## src/rtl/mips_pipe_pkg.sv

```systemverilog
// Shared widths, skid-buffer state encoding and payload layout for the MIPS
// pipeline stage registers.
package mips_pipe_pkg;

  localparam int DEF_DATA_W  = 32;
  localparam int DEF_WB_W    = 2;
  localparam int DEF_M_W     = 3;
  localparam int DEF_RADDR_W = 5;
  localparam int DEF_CNT_W   = 16;

  typedef enum logic [1:0] {
    EMPTY = 2'd0,
    ONE   = 2'd1,
    FULL  = 2'd2
  } skid_state_e;

  // Field order matches the packed payload vector, MSB first.
  typedef struct packed {
    logic                   zero;
    logic [DEF_WB_W-1:0]    wb;
    logic [DEF_M_W-1:0]     m;
    logic [DEF_RADDR_W-1:0] dest;
    logic [DEF_DATA_W-1:0]  alu_res;
    logic [DEF_DATA_W-1:0]  store_data;
    logic [DEF_DATA_W-1:0]  pc;
  } ex_mem_payload_t;

  localparam int PAYLOAD_W = $bits(ex_mem_payload_t);

  function automatic int payload_w(int data_w, int wb_w, int m_w, int raddr_w);
    return 1 + wb_w + m_w + raddr_w + 3 * data_w;
  endfunction

endpackage

```

## src/rtl/ex_mem_pipe_stage_if.sv

```systemverilog
// One valid/ready beat of EX->MEM payload; master drives valid and payload,
// slave drives ready.
interface ex_mem_pipe_stage_if
  import mips_pipe_pkg::*;
#(
  parameter int DATA_W  = DEF_DATA_W,
  parameter int WB_W    = DEF_WB_W,
  parameter int M_W     = DEF_M_W,
  parameter int RADDR_W = DEF_RADDR_W
);
  logic               valid;
  logic               ready;
  logic               zero;
  logic [WB_W-1:0]    wb;
  logic [M_W-1:0]     m;
  logic [RADDR_W-1:0] dest;
  logic [DATA_W-1:0]  alu_res;
  logic [DATA_W-1:0]  store_data;
  logic [DATA_W-1:0]  pc;

  modport master (
    output valid, zero, wb, m, dest, alu_res, store_data, pc,
    input  ready
  );

  modport slave (
    input  valid, zero, wb, m, dest, alu_res, store_data, pc,
    output ready
  );
endinterface

```

## src/rtl/pipe_skid_buf.sv

```systemverilog
// Generic 2-entry valid/ready skid buffer with synchronous flush. in_ready is
// decoded from the state register only, so it never depends on out_ready.
module pipe_skid_buf
  import mips_pipe_pkg::*;
#(
  parameter int W = 8
) (
  input  logic         clk,
  input  logic         rst,
  input  logic         flush,
  input  logic         in_valid,
  output logic         in_ready,
  input  logic [W-1:0] in_data,
  output logic         out_valid,
  input  logic         out_ready,
  output logic [W-1:0] out_data
);

  skid_state_e  state_reg, state_next;
  logic [W-1:0] main_reg, main_next;
  logic [W-1:0] skid_reg, skid_next;
  logic         accept;
  logic         send;

  assign in_ready  = (state_reg != FULL);
  assign out_valid = (state_reg != EMPTY);
  assign out_data  = main_reg;
  assign accept    = in_valid & in_ready;
  assign send      = out_valid & out_ready;

  always_ff @(posedge clk or negedge rst) begin
    if (!rst) begin
      state_reg <= EMPTY;
      main_reg  <= '0;
      skid_reg  <= '0;
    end else begin
      state_reg <= state_next;
      main_reg  <= main_next;
      skid_reg  <= skid_next;
    end
  end

  // Flush only empties the buffer; stored data is left untouched.
  always_comb begin
    state_next = state_reg;
    main_next  = main_reg;
    skid_next  = skid_reg;
    if (flush) begin
      state_next = EMPTY;
    end else begin
      unique case (state_reg)
        EMPTY: begin
          if (accept) begin
            state_next = ONE;
            main_next  = in_data;
          end
        end
        ONE: begin
          if (send && !accept) begin
            state_next = EMPTY;
          end else if (send && accept) begin
            main_next = in_data;
          end else if (!send && accept) begin
            state_next = FULL;
            skid_next  = in_data;
          end
        end
        FULL: begin
          if (send) begin
            state_next = ONE;
            main_next  = skid_reg;
          end
        end
        default: state_next = EMPTY;
      endcase
    end
  end

endmodule

```

## src/rtl/ex_mem_pipe_stage.sv

```systemverilog
// EX->MEM pipeline register: packs the execute-stage beat through a skid
// buffer, masks control fields on bubbles and counts back-pressure cycles.
module ex_mem_pipe_stage
  import mips_pipe_pkg::*;
#(
  parameter int DATA_W  = DEF_DATA_W,
  parameter int WB_W    = DEF_WB_W,
  parameter int M_W     = DEF_M_W,
  parameter int RADDR_W = DEF_RADDR_W,
  parameter int CNT_W   = DEF_CNT_W
) (
  input  logic             clk,
  input  logic             rst,
  input  logic             flush,
  input  logic             cnt_clr,
  ex_mem_pipe_stage_if.slave  ex,
  ex_mem_pipe_stage_if.master mem,
  output logic [CNT_W-1:0] stall_cnt
);

  localparam int PAY_W = payload_w(DATA_W, WB_W, M_W, RADDR_W);
  localparam logic [CNT_W-1:0] CNT_MAX = '1;

  logic [PAY_W-1:0]   in_pay;
  logic [PAY_W-1:0]   out_pay;
  logic               out_valid;
  logic               zero_w;
  logic [WB_W-1:0]    wb_w;
  logic [M_W-1:0]     m_w;
  logic [RADDR_W-1:0] dest_w;
  logic [DATA_W-1:0]  alu_w;
  logic [DATA_W-1:0]  sd_w;
  logic [DATA_W-1:0]  pc_w;
  logic [CNT_W-1:0]   stall_cnt_reg;

  assign in_pay = {ex.zero, ex.wb, ex.m, ex.dest, ex.alu_res, ex.store_data, ex.pc};

  pipe_skid_buf #(.W(PAY_W)) u_skid (
    .clk       (clk),
    .rst       (rst),
    .flush     (flush),
    .in_valid  (ex.valid),
    .in_ready  (ex.ready),
    .in_data   (in_pay),
    .out_valid (out_valid),
    .out_ready (mem.ready),
    .out_data  (out_pay)
  );

  assign {zero_w, wb_w, m_w, dest_w, alu_w, sd_w, pc_w} = out_pay;

  // A bubble must never write memory or the register file.
  assign mem.valid      = out_valid;
  assign mem.zero       = zero_w;
  assign mem.wb         = out_valid ? wb_w : '0;
  assign mem.m          = out_valid ? m_w  : '0;
  assign mem.dest       = dest_w;
  assign mem.alu_res    = alu_w;
  assign mem.store_data = sd_w;
  assign mem.pc         = pc_w;

  always_ff @(posedge clk or negedge rst) begin
    if (!rst) begin
      stall_cnt_reg <= '0;
    end else if (cnt_clr) begin
      stall_cnt_reg <= '0;
    end else if (out_valid && !mem.ready && stall_cnt_reg != CNT_MAX) begin
      stall_cnt_reg <= stall_cnt_reg + 1'b1;
    end
  end

  assign stall_cnt = stall_cnt_reg;

endmodule

```

## src/flat_wrapper.sv

```systemverilog
// flat-port wrapper written by rule: the top's interface ports become plain ports
module ex_mem_pipe_stage_flat import mips_pipe_pkg::*;
#(
  parameter int DATA_W  = DEF_DATA_W,
  parameter int WB_W    = DEF_WB_W,
  parameter int M_W     = DEF_M_W,
  parameter int RADDR_W = DEF_RADDR_W,
  parameter int CNT_W   = DEF_CNT_W
)
  (clk, rst, flush, cnt_clr, stall_cnt, ex_valid, ex_zero, ex_wb, ex_m, ex_dest, ex_alu_res, ex_store_data, ex_pc, ex_ready, mem_valid, mem_zero, mem_wb, mem_m, mem_dest, mem_alu_res, mem_store_data, mem_pc, mem_ready);
  ex_mem_pipe_stage_if #(.DATA_W(DATA_W), .WB_W(WB_W), .M_W(M_W), .RADDR_W(RADDR_W)) ex_i ();
  ex_mem_pipe_stage_if #(.DATA_W(DATA_W), .WB_W(WB_W), .M_W(M_W), .RADDR_W(RADDR_W)) mem_i ();
  input  logic clk;
  input  logic rst;
  input  logic flush;
  input  logic cnt_clr;
  output logic [CNT_W-1:0] stall_cnt;
  input wire logic [$bits(ex_i.valid)-1:0] ex_valid;
  input wire logic [$bits(ex_i.zero)-1:0] ex_zero;
  input wire logic [$bits(ex_i.wb)-1:0] ex_wb;
  input wire logic [$bits(ex_i.m)-1:0] ex_m;
  input wire logic [$bits(ex_i.dest)-1:0] ex_dest;
  input wire logic [$bits(ex_i.alu_res)-1:0] ex_alu_res;
  input wire logic [$bits(ex_i.store_data)-1:0] ex_store_data;
  input wire logic [$bits(ex_i.pc)-1:0] ex_pc;
  output wire logic [$bits(ex_i.ready)-1:0] ex_ready;
  output wire logic [$bits(mem_i.valid)-1:0] mem_valid;
  output wire logic [$bits(mem_i.zero)-1:0] mem_zero;
  output wire logic [$bits(mem_i.wb)-1:0] mem_wb;
  output wire logic [$bits(mem_i.m)-1:0] mem_m;
  output wire logic [$bits(mem_i.dest)-1:0] mem_dest;
  output wire logic [$bits(mem_i.alu_res)-1:0] mem_alu_res;
  output wire logic [$bits(mem_i.store_data)-1:0] mem_store_data;
  output wire logic [$bits(mem_i.pc)-1:0] mem_pc;
  input wire logic [$bits(mem_i.ready)-1:0] mem_ready;
  assign ex_i.valid = ex_valid;
  assign ex_i.zero = ex_zero;
  assign ex_i.wb = ex_wb;
  assign ex_i.m = ex_m;
  assign ex_i.dest = ex_dest;
  assign ex_i.alu_res = ex_alu_res;
  assign ex_i.store_data = ex_store_data;
  assign ex_i.pc = ex_pc;
  assign ex_ready = ex_i.ready;
  assign mem_valid = mem_i.valid;
  assign mem_zero = mem_i.zero;
  assign mem_wb = mem_i.wb;
  assign mem_m = mem_i.m;
  assign mem_dest = mem_i.dest;
  assign mem_alu_res = mem_i.alu_res;
  assign mem_store_data = mem_i.store_data;
  assign mem_pc = mem_i.pc;
  assign mem_i.ready = mem_ready;
  ex_mem_pipe_stage #(.DATA_W(DATA_W), .WB_W(WB_W), .M_W(M_W), .RADDR_W(RADDR_W), .CNT_W(CNT_W)) u_core (.clk(clk), .rst(rst), .flush(flush), .cnt_clr(cnt_clr), .ex(ex_i), .mem(mem_i), .stall_cnt(stall_cnt));
endmodule
```

## config.mk

```make
export PLATFORM = ihp-sg13g2
export DESIGN_NAME = ex_mem_pipe_stage_flat
export DESIGN_NICKNAME = d
export VERILOG_FILES = /design/src/rtl/mips_pipe_pkg.sv /design/src/rtl/ex_mem_pipe_stage_if.sv /design/src/rtl/pipe_skid_buf.sv /design/src/rtl/ex_mem_pipe_stage.sv /design/src/flat_wrapper.sv
export SDC_FILE = /design/constraint.sdc
export NUM_CORES = 1
export LEC_CHECK = 0
export BUFFER_PORTS_ARGS = -buffer_cell sg13g2_buf_1
export CAP_MARGIN = 20
export CELL_PAD_IN_SITES_DETAIL_PLACEMENT = 1
export CELL_PAD_IN_SITES_GLOBAL_PLACEMENT = 2
export CORE_ASPECT_RATIO = 0.8
export CORE_MARGIN = 20
export CORE_UTILIZATION = 30
export CTS_CLUSTER_SIZE = 7
export DETAILED_ROUTE_END_ITERATION = 8
export GPL_ROUTABILITY_DRIVEN = 0
export PLACE_DENSITY = 0.74
export SYNTH_ARGS = -nofsm -noshare
export SYNTH_HDL_FRONTEND = slang
export SYNTH_HIERARCHICAL = 1
export SYNTH_SLANG_ARGS = --single-unit
```

## constraint.sdc

```tcl
create_clock -name clk -period 1.4 [get_ports clk]
set_input_delay 0.07 -clock clk [delete_from_list [all_inputs] [get_ports clk]]
set_output_delay 0.07 -clock clk [all_outputs]
set_load 0.03 [all_outputs]
```

==> results.yml, run 1 <==
yosys:
  ys_warn_count: 5
  synthTopCellsByCount: "mux2_1 (319), dfrbpq_1 (232), a21oi_1 (14), buf_8 (14), nor2_1 (11)"
  synth.most_common_cell: "mux2_1"
  postSynthAreaPerCell_um2: 27.3
  yosys.cell_types.count: 28
  synth_nets: 806
  synth_largest_area_cell: "dfrbpq_1"
  synth_area_leaders: "dfrbpq_1 (60%), mux2_1 (31%), buf_8 (1.7%)"
  synth_flop_cell: "dfrbpq_1"
  syn_area_um2: 18900
  netlist_instances: 693
  synth_seq_area_share_pct: 60.0
  ys_ff_latch: 232
  synth_top_area_share_pct: 60.0
min_path:
  hp-start: "ex_alu_res[30]"
  hold_path.class: "in -> reg"
timing:
  min_period_over_period_pct: 90.9
  rsz0062_at_grt: "no"
  fmax_mhz: 786
  max-slew-margin-rel_pct: 87.0
  drv_fanout: 0
  hold_viol_final: 0
  fin_crit_ns: 1.27
  tightest_slew_ns: 0.326
  drv_slew: 0
  tns_ns: 0
  setup_violations: 0
  skew_ns: 0.00718
setup_path:
  cp_max_fo: 6
  end_kind: "flip-flop"
  cp_data_arrival_time_ns: 1.42
  worstSetupStartpointType: "flip-flop"
  cp.required_ns: 1.54
  crit_path_start: "u_core/stall_cnt[1]"
  path_class: "reg -> reg"
  reg2reg_from: "u_core/stall_cnt[1]"
placed_design:
  hpwl_um: 31800
  io_buffers: 237
detailed_routing:
  final_antenna_net_count: 0
  totalWireLength_um: 40900
  wire_per_inst_um: 35.3
  first_iter_violations: 217
  viasPerCell: 5.93
  vias: 6872
  first_pass_iters: 4
  drc: 0
floorplan:
  die_x_um: 321
  die_area_um2: 84900
  io_pins: 238
  core_area_um2: 61500
  placementRows: 58
  initial_utilization_pct: 30.8
  chipHeight_um: 265
  tap_cells: 0
cells_and_area:
  diodes: 0
  fillCellCount: 3907
  drive_gt1_share_pct: 10.3
  area_growth_pct: 31.2
  fin_nets: 1265
pwr:
  vdd_drop_max_mv: 6.18
  power_density_nw_per_um2: 864
  total_power_mw: 21.4
  leakagePower_nw: 2410
cts:
  clk_latency_ns: 0.26
  numClockSinks: 232
  cts_setup_buffers: 0
  htreeDepth: 3
  cts_tree: "built"
  cts-buffers-inserted: 43
  clockBufferDepth: 3
  clockRootBuffer: "buf_16"
  path_clk_slew_ns: 0.02
grt:
  grt_pass1_wl_um: 61100
  grt_overflow: 0
  grt_max_degree: 9
  grt_usage_pct: 6.24
  first_global_vias: 8081
  antenna_found_initial: 0
run_status:
  outcome: "complete, no violations"
job:
  drv_cap: 0
==> timing repair <==
item,4_1_cts,5_1_grt
hold buffers,78,4
endpoints found under the hold margin,78,4
resized for setup,0,1
setup endpoints to repair,0,1
==> cells in the final DEF, fill, tap and decap left out, drive strengths merged <==
master	count
mux2	327
dlygate4sd3	82
dfrbpq	232
nand4	5
or2	2
nor4	5
and4	1
buf	421
nor2	12
and3	2
o21ai	6
nand3	5
nand2	6
a21oi	16
nor2b	11
inv	8
nor3	9
and2	7
nand2b	1
==> metal layers <==
layer	GRT usage, %	wire [um]	vias up
Metal1	-	-	3628
Metal2	14.5	21500	3238
Metal3	10.8	19300	6
Metal4	0.0255	74	0
Metal5	0	0	-
==> worst max-delay path, cell delays in order (launching register included) <==
cell	delay (ns)
dfrbpq_1	0.25
and4_2	0.25
nand2_1	0.20
nor4_2	0.23
mux2_2	0.23
==> final cells by class <==
cell class,count,area (um^2),share of cell area [%]
Inverter,7,38.1,0.153
Timing Repair Buffer,453,4360,17.6
Clock buffer,50,2270,9.13
Multi-Input combinational cell,415,6800,27.4
Clock inverter,1,5.44,0.0219
Sequential cell,232,11400,45.8
==> worst paths after layout <==
check	to	slack, ns	cells past startpoint
worst max-delay path	u_core/stall_cnt[12]	0.13	4
worst min-delay path	u_core/u_skid/skid_reg[94]	0.04	2
worst max register to register	u_core/stall_cnt[12]	0.13	4
worst min register to register	u_core/u_skid/out_data[37]	0.31	1
max in group asynchronous	u_core/u_skid/skid_reg[73]	0.81	4
min in group asynchronous	u_core/u_skid/skid_reg[79]	0.13	2
==> power by group <==
group	switching, mW	internal (mW)	total [mW]
clock	2.24	5.19	7.43
sequential	0.517	10.9	11.4
combinational	1.29	1.33	2.62
total	4.05	17.4	21.4
==> logic make-up (layout without fill, tap and decap cells) <==
logic type      count (synthesis)  after routing  synth area share (%)
buf+inv                        46            511                  4.12
simple gates                   66             66                  3.32
mux                           327            327                  31.4
flops                         232            232                  60.0
compound gates                 22             22                  1.11
==> metrics by stage <==
step                      hold slack (ns)  setup WS (ns)  cell area [um^2]  utilization (%)  std cells
final                              0.0360          0.127             24800             40.4       1158
after CTS                        0.000128         0.0595             24800             40.3       1154
after global placement              0.272          0.106             21200             34.5       1025
after detailed placement            0.278         0.0476             21200             34.5       1025
after global routing              0.00590         0.0313             24800             40.4       1158
after floorplan                     0.123         0.0846             18900                -        693
No activity file was read; power rests on OpenSTA's default activity.
==> run 2, diff against run 1 <==
--- a/config.mk
+++ b/config.mk
@@ -10,12 +10,13 @@
 export CELL_PAD_IN_SITES_DETAIL_PLACEMENT = 1
 export CELL_PAD_IN_SITES_GLOBAL_PLACEMENT = 2
 export CORE_ASPECT_RATIO = 0.8
-export CORE_MARGIN = 20
+export CORE_MARGIN = 25
 export CORE_UTILIZATION = 30
 export CTS_CLUSTER_SIZE = 7
 export DETAILED_ROUTE_END_ITERATION = 8
 export GPL_ROUTABILITY_DRIVEN = 0
-export PLACE_DENSITY = 0.74
+export PLACE_DENSITY = 0.77
+export SKIP_CTS_REPAIR_TIMING = 1
 export SYNTH_ARGS = -nofsm -noshare
 export SYNTH_HDL_FRONTEND = slang
 export SYNTH_HIERARCHICAL = 1
==> constraint.sdc (replaced) <==
create_clock -name clk -period 1.05 [get_ports clk]
set_input_delay 0.0525 -clock clk [delete_from_list [all_inputs] [get_ports clk]]
set_output_delay 0.0525 -clock clk [all_outputs]
set_load 0.03 [all_outputs]
==> run 2 against run 1 <==
The run now ends with negative setup slack unresolved; utilization rose by 2.6 points; sequential share of layout area fell by 3.4 points; clock power rose by 34%; wire length rose by 4.7%; count of clock-buffer cells in the layout rose by 5; final cell count rose by 4.5%; sequential cell count did not move; worst setup slack got worse by 0.18 ns; largest power group unchanged.
==> results.yml, run 2 (synthesis results as in run 1) <==
setup_path:
  crit_path_start: "u_core/u_skid/state_reg[1]"
  path_cells: "or2_2 > nor2b_2 > nand2_2 > nor4_2 > mux2_2"
  cp_max_fo: 5
  end_kind: "flip-flop"
  reg2reg_slack_ns: -0.05
  worstSetupStartpointType: "flip-flop"
  path_class: "reg -> reg"
  cp.required_ns: 1.19
  cpMaxStageDelayCell: "dfrbpq_2"
  cp_data_arrival_time_ns: 1.24
  reg2reg_from: "u_core/u_skid/state_reg[1]"
  crit_path_max_incr_delay_ns: 0.21
timing:
  fin_ws_ns: -0.0492
  fmax_mhz: 910
  hold_viol_final: 0
  min_period_over_period_pct: 105
  tightest_slew_ns: 0.220
  tns_ns: -0.615
  drv_slew: 0
  skew_ns: 0.00761
  drv_fanout: 0
  setup_violations: 43
  fin_crit_ns: 1.10
  max-slew-margin-rel_pct: 91.2
  rsz0062_at_grt: "yes"
cts:
  path_clk_slew_ns: 0.02
  clockBufferDepth: 3
  cts_tree: "built"
  clockRootBuffer: "buf_16"
  htreeDepth: 3
  cts-buffers-inserted: 43
  clk_latency_ns: 0.26
  numClockSinks: 232
floorplan:
  core_area_um2: 62500
  tap_cells: 0
  placementRows: 59
  die_area_um2: 90900
  chipHeight_um: 275
  io_pins: 238
  die_x_um: 331
  initial_utilization_pct: 30.3
pwr:
  p_sw_share_pct: 19.0
  vdd_drop_max_mv: 8.66
  p_int_mw: 23.5
  power_density_nw_per_um2: 1080
  p_comb_share_pct: 13.2
  leakagePower_nw: 2410
  p_switching_mw: 5.50
  clkPwrFrac_pct: 34.4
  p_seq_share_pct: 52.4
placed_design:
  io_buffers: 237
  hpwl_um: 32800
  place_area_um2: 22200
  place_inst: 1040
detailed_routing:
  totalWireLength_um: 42800
  dr_wl_metal4_um: 82
  final_antenna_net_count: 0
  wl_metal2_um: 21500
  wire_per_inst_um: 35.4
  viasPerCell: 5.89
  first_iter_violations: 260
  drc: 0
  metal3WireLength_um: 21200
  first_pass_iters: 4
  vias: 7125
cells_and_area:
  final_cell_mix: "mux2_1 (319), buf_1 (315), dfrbpq_1 (221), dlygate4sd3_1 (87), buf_16 (78)"
  fin_cells: 1210
  fillCellCount: 3833
  fin_nets: 1312
  diodes: 0
  final_common_cell: "mux2_1"
  fin_area_um2: 26900
  drive_gt1_share_pct: 16.4
  area_growth_pct: 41.9
min_path:
  hp-start: "ex_pc[29]"
  hold_path.class: "in -> reg"
grt:
  first_global_vias: 7887
  grt_usage_pct: 5.90
  grt_overflow: 0
  antenna_found_initial: 0
  grt_max_degree: 9
  grt_pass1_wl_um: 61400
job:
  drv_cap: 0
run_status:
  violations: "negative setup slack"
  outcome: "finished with violations"
-- run 2: cell types whose count changed in the layout (fill, tap and decap cells not counted), sizes merged --
cell         previous run  this run
buf                   421       468
dlygate4sd3            82        87
-- run 2: metrics by stage --
step / hold slack, ns / util, % / setup slack [ns] / total power, mW
after floorplan: 0.105 / - / -0.0787 / 17.4
after global placement: 0.238 / 35.4 / -0.0513 / 18.7
after detailed placement: 0.247 / 35.4 / -0.101 / 18.8
after CTS: -0.0613 / 39.1 / -0.113 / 28.8
after global routing: 0.000211 / 43.0 / -0.119 / 30.0
final: 0.0165 / 43.0 / -0.0492 / 29.0
-- run 2: layout make-up --
| cell class | count | area, um^2 | share of cell area [%] |
|---|---|---|---|
| Multi-Input combinational cell | 415 | 6900 | 25.7 |
| Clock inverter | 1 | 5.44 | 0.0203 |
| Timing Repair Buffer | 500 | 6220 | 23.2 |
| Clock buffer | 55 | 2300 | 8.58 |
| Sequential cell | 232 | 11400 | 42.4 |
| Inverter | 7 | 39.9 | 0.149 |
-- run 2: power by group through the flow --
stage	Clock (mW)	Sequential [mW]	Combinational [mW]
final	9.98	15.2	3.84
after global routing	10.5	15.4	4.14
after CTS	10.1	15.2	3.52
after detailed placement	0	15.3	3.50
after global placement	0	15.3	3.42
after floorplan	0	15.8	1.57
-- run 2: worst paths after layout --
check | end | cells past startpoint
max in group asynchronous | u_core/u_skid/skid_reg[49] | 4
worst max register to register | u_core/stall_cnt[12] | 5
worst min register to register | u_core/u_skid/out_data[44] | 1
min in group asynchronous | u_core/u_skid/out_data[99] | 3
worst max-delay path | u_core/stall_cnt[12] | 5
worst min-delay path | u_core/u_skid/skid_reg[29] | 2
-- run 2: critical path: cells and delay by family, from the launching register on --
family | cells | cell delay [ns]
and+or+nand+nor | 4 | 0.56
muxes | 1 | 0.21
DFF | 1 | 0.21
-- run 2: layer usage --
layer,track usage [%],part of all wire [%],vias up
Metal1,-,-,3727
Metal3,10.8,49,24
Metal5,0,0,-
Metal2,12.9,50,3374
Metal4,0,0.19,0
==> run 3, diff against run 2 <==
--- a/config.mk
+++ b/config.mk
@@ -15,9 +15,8 @@
 export CTS_CLUSTER_SIZE = 7
 export DETAILED_ROUTE_END_ITERATION = 8
 export GPL_ROUTABILITY_DRIVEN = 0
-export PLACE_DENSITY = 0.77
+export PLACE_DENSITY = 0.78
 export SKIP_CTS_REPAIR_TIMING = 1
 export SYNTH_ARGS = -nofsm -noshare
 export SYNTH_HDL_FRONTEND = slang
-export SYNTH_HIERARCHICAL = 1
 export SYNTH_SLANG_ARGS = --single-unit
==> run 3 against run 2 <==
The run still ends with negative setup slack unresolved; first-iteration DRC count fell by 14%; cell area rose by 1.0%; non-clock buffer count rose by 21; wire length rose by 3.0%; sequential cell count did not move; clock power barely moved; synthesized cell count rose by 16%; die area rose by 2.5%; sequential power barely moved; maximum frequency rose by 0.15%; clock skew fell by 0.0032 ns; largest power group unchanged.
==> results.yml, run 3 <==
setup_path:
  cpMaxStageDelayCell: "dfrbpq_2"
  worstSetupStartpointType: "flip-flop"
  reg2reg_from: "u_core.u_skid.state_reg[1]"
  cp_data_arrival_time_ns: 1.24
  crit_path_start: "u_core.u_skid.state_reg[1]"
  path_class: "reg -> reg"
  path_cells: "nor2b_1 > a22oi_1 > nor2_2 > buf_4 > buf_16 > buf_8 > mux2_1"
  crit_path_max_incr_delay_ns: 0.21
  end_kind: "flip-flop"
  cp.required_ns: 1.19
  cp_max_fo: 8
detailed_routing:
  wire_per_inst_um: 35.7
  viasPerCell: 5.78
  first_iter_violations: 223
  final_antenna_net_count: 0
  drc: 0
  totalWireLength_um: 44100
  first_pass_iters: 4
  vias: 7134
yosys:
  synth_nets: 919
  synthTopCellsByCount: "mux2_1 (328), dfrbpq_1 (232), buf_1 (115), buf_2 (19), nor2_1 (13)"
  postSynthAreaPerCell_um2: 24.2
  yosys.cell_types.count: 26
  ys_warn_count: 1
  ys_ff_latch: 232
  synth_area_leaders: "dfrbpq_1 (58%), mux2_1 (31%), buf_1 (4.3%)"
  synth.most_common_cell: "mux2_1"
  synth_seq_area_share_pct: 58.3
  netlist_instances: 806
  synth_top_area_share_pct: 58.3
  synth_flop_cell: "dfrbpq_1"
  synth_largest_area_cell: "dfrbpq_1"
  syn_area_um2: 19500
floorplan:
  chipHeight_um: 278
  initial_utilization_pct: 30.8
  io_pins: 238
  tap_cells: 0
  core_area_um2: 63400
  placementRows: 59
  die_x_um: 335
  die_area_um2: 93200
min_path:
  hold_path.class: "in -> reg"
  hp-start: "ex_pc[1]"
cells_and_area:
  diodes: 0
  multiInputGateArea_um2: 6930
  final_util_pct: 42.8
  area_growth_pct: 39.1
  drive_gt1_share_pct: 15.5
  final_cell_mix: "buf_1 (333), mux2_1 (328), dfrbpq_1 (222), dlygate4sd3_1 (88), buf_16 (76)"
  fin_nets: 1336
  fillCellCount: 3926
  seqCellArea_um2: 11400
  fin_area_um2: 27100
  final_common_cell: "buf_1"
cts:
  clk_latency_ns: 0.26
  clockRootBuffer: "buf_16"
  numClockSinks: 232
  path_clk_slew_ns: 0.02
  cts-buffers-inserted: 43
  clockBufferDepth: 3
  cts_tree: "built"
  htreeDepth: 3
job:
  drv_cap: 0
placed_design:
  place_ws_ns: -0.284
  hpwl_um: 33800
  place_area_um2: 22100
  io_buffers: 237
pwr:
  vdd_drop_max_mv: 12.0
  power_density_nw_per_um2: 1070
  total_power_mw: 29.0
  leakagePower_nw: 2440
grt:
  grt_overflow: 0
  antenna_found_initial: 0
  grt_pass1_wl_um: 61700
  first_global_vias: 8036
  grt_max_degree: 9
  grt_usage_pct: 5.83
run_status:
  outcome: "finished with violations"
  violations: "negative setup slack"
timing:
  tightest_slew_ns: 0.235
  drv_slew: 0
  rsz0062_at_grt: "yes"
  min_period_over_period_pct: 105
  max-slew-margin-rel_pct: 90.6
  fmax_mhz: 911
  skew_ns: 0.00442
  fin_crit_ns: 1.10
  setup_violations: 179
  drv_fanout: 0
  fin_ws_ns: -0.0476
  hold_viol_final: 0
[run 3: cell count changes after synthesis, moves of 5 or more]
cell / delta
buf_1: +110
buf_2: +12
buf_8: -5
mux2_1: +9
mux2_2: -8
[run 3: critical path: cells and delay by family (launching register included)]
| family | cells | cell delay (ns) |
|---|---|---|
| AOI/OAI and AO/OA | 1 | 0.09 |
| buffers and inverters | 3 | 0.32 |
| DFF | 1 | 0.21 |
| muxes | 1 | 0.16 |
| and+or+nand+nor | 2 | 0.20 |
[run 3: stage by stage]
step | std cells | hold slack (ns) | setup TNS (ns)
floorplan | 806 | 0.105 | -0.180
global route | 1235 | 0.00119 | -19.06
finish | 1235 | 0.00142 | -4.29
global placement | 1059 | 0.256 | -15.33
detailed placement | 1061 | 0.261 | -25.92
CTS | 1118 | -0.0725 | -28.80
[run 3: final cells by class]
| type | instances | share of cell area [%] |
|---|---|---|
| flip-flops and latches | 232 | 42.0 |
| inverters | 6 | 0.120 |
| clock inverters | 1 | 0.0201 |
| repair buffers | 521 | 23.8 |
| clock buffers | 56 | 8.52 |
| multi-input cells | 419 | 25.6 |
[run 3: layer usage]
metal | part of all wire (%) | track usage, % | wire (um)
Metal2 | 51 | 12.9 | 22600
Metal3 | 49 | 10.6 | 21400
Metal4 | 0.14 | 0 | 60
Metal5 | 0 | 0 | 0
[run 3: cells by family after synthesis]
family	share of synthesized area, %
simple gates	3.42
compound gates	0.921
flops	58.3
buf+inv	6.87
mux	30.5
[run 3: power by group]
part | switching [mW] | internal [mW]
Combinational | 1.79 | 1.97
Sequential | 0.671 | 14.5
Clock | 3.02 | 6.98
Total | 5.48 | 23.5
[run 3: final timing paths]
kind | endpoint | slack, ns | depth (start not counted)
min reg2reg | u_core.u_skid.out_data[76] | 0.31 | 1
min | u_core.u_skid.skid_reg[1] | 0.001 | 2
max reg2reg | u_core.u_skid.out_data[35] | -0.05 | 7
max | u_core.u_skid.out_data[35] | -0.05 | 7
max in group asynchronous | u_core.u_skid.out_data[46] | 0.30 | 6
min in group asynchronous | u_core.u_skid.skid_reg[15] | 0.19 | 3
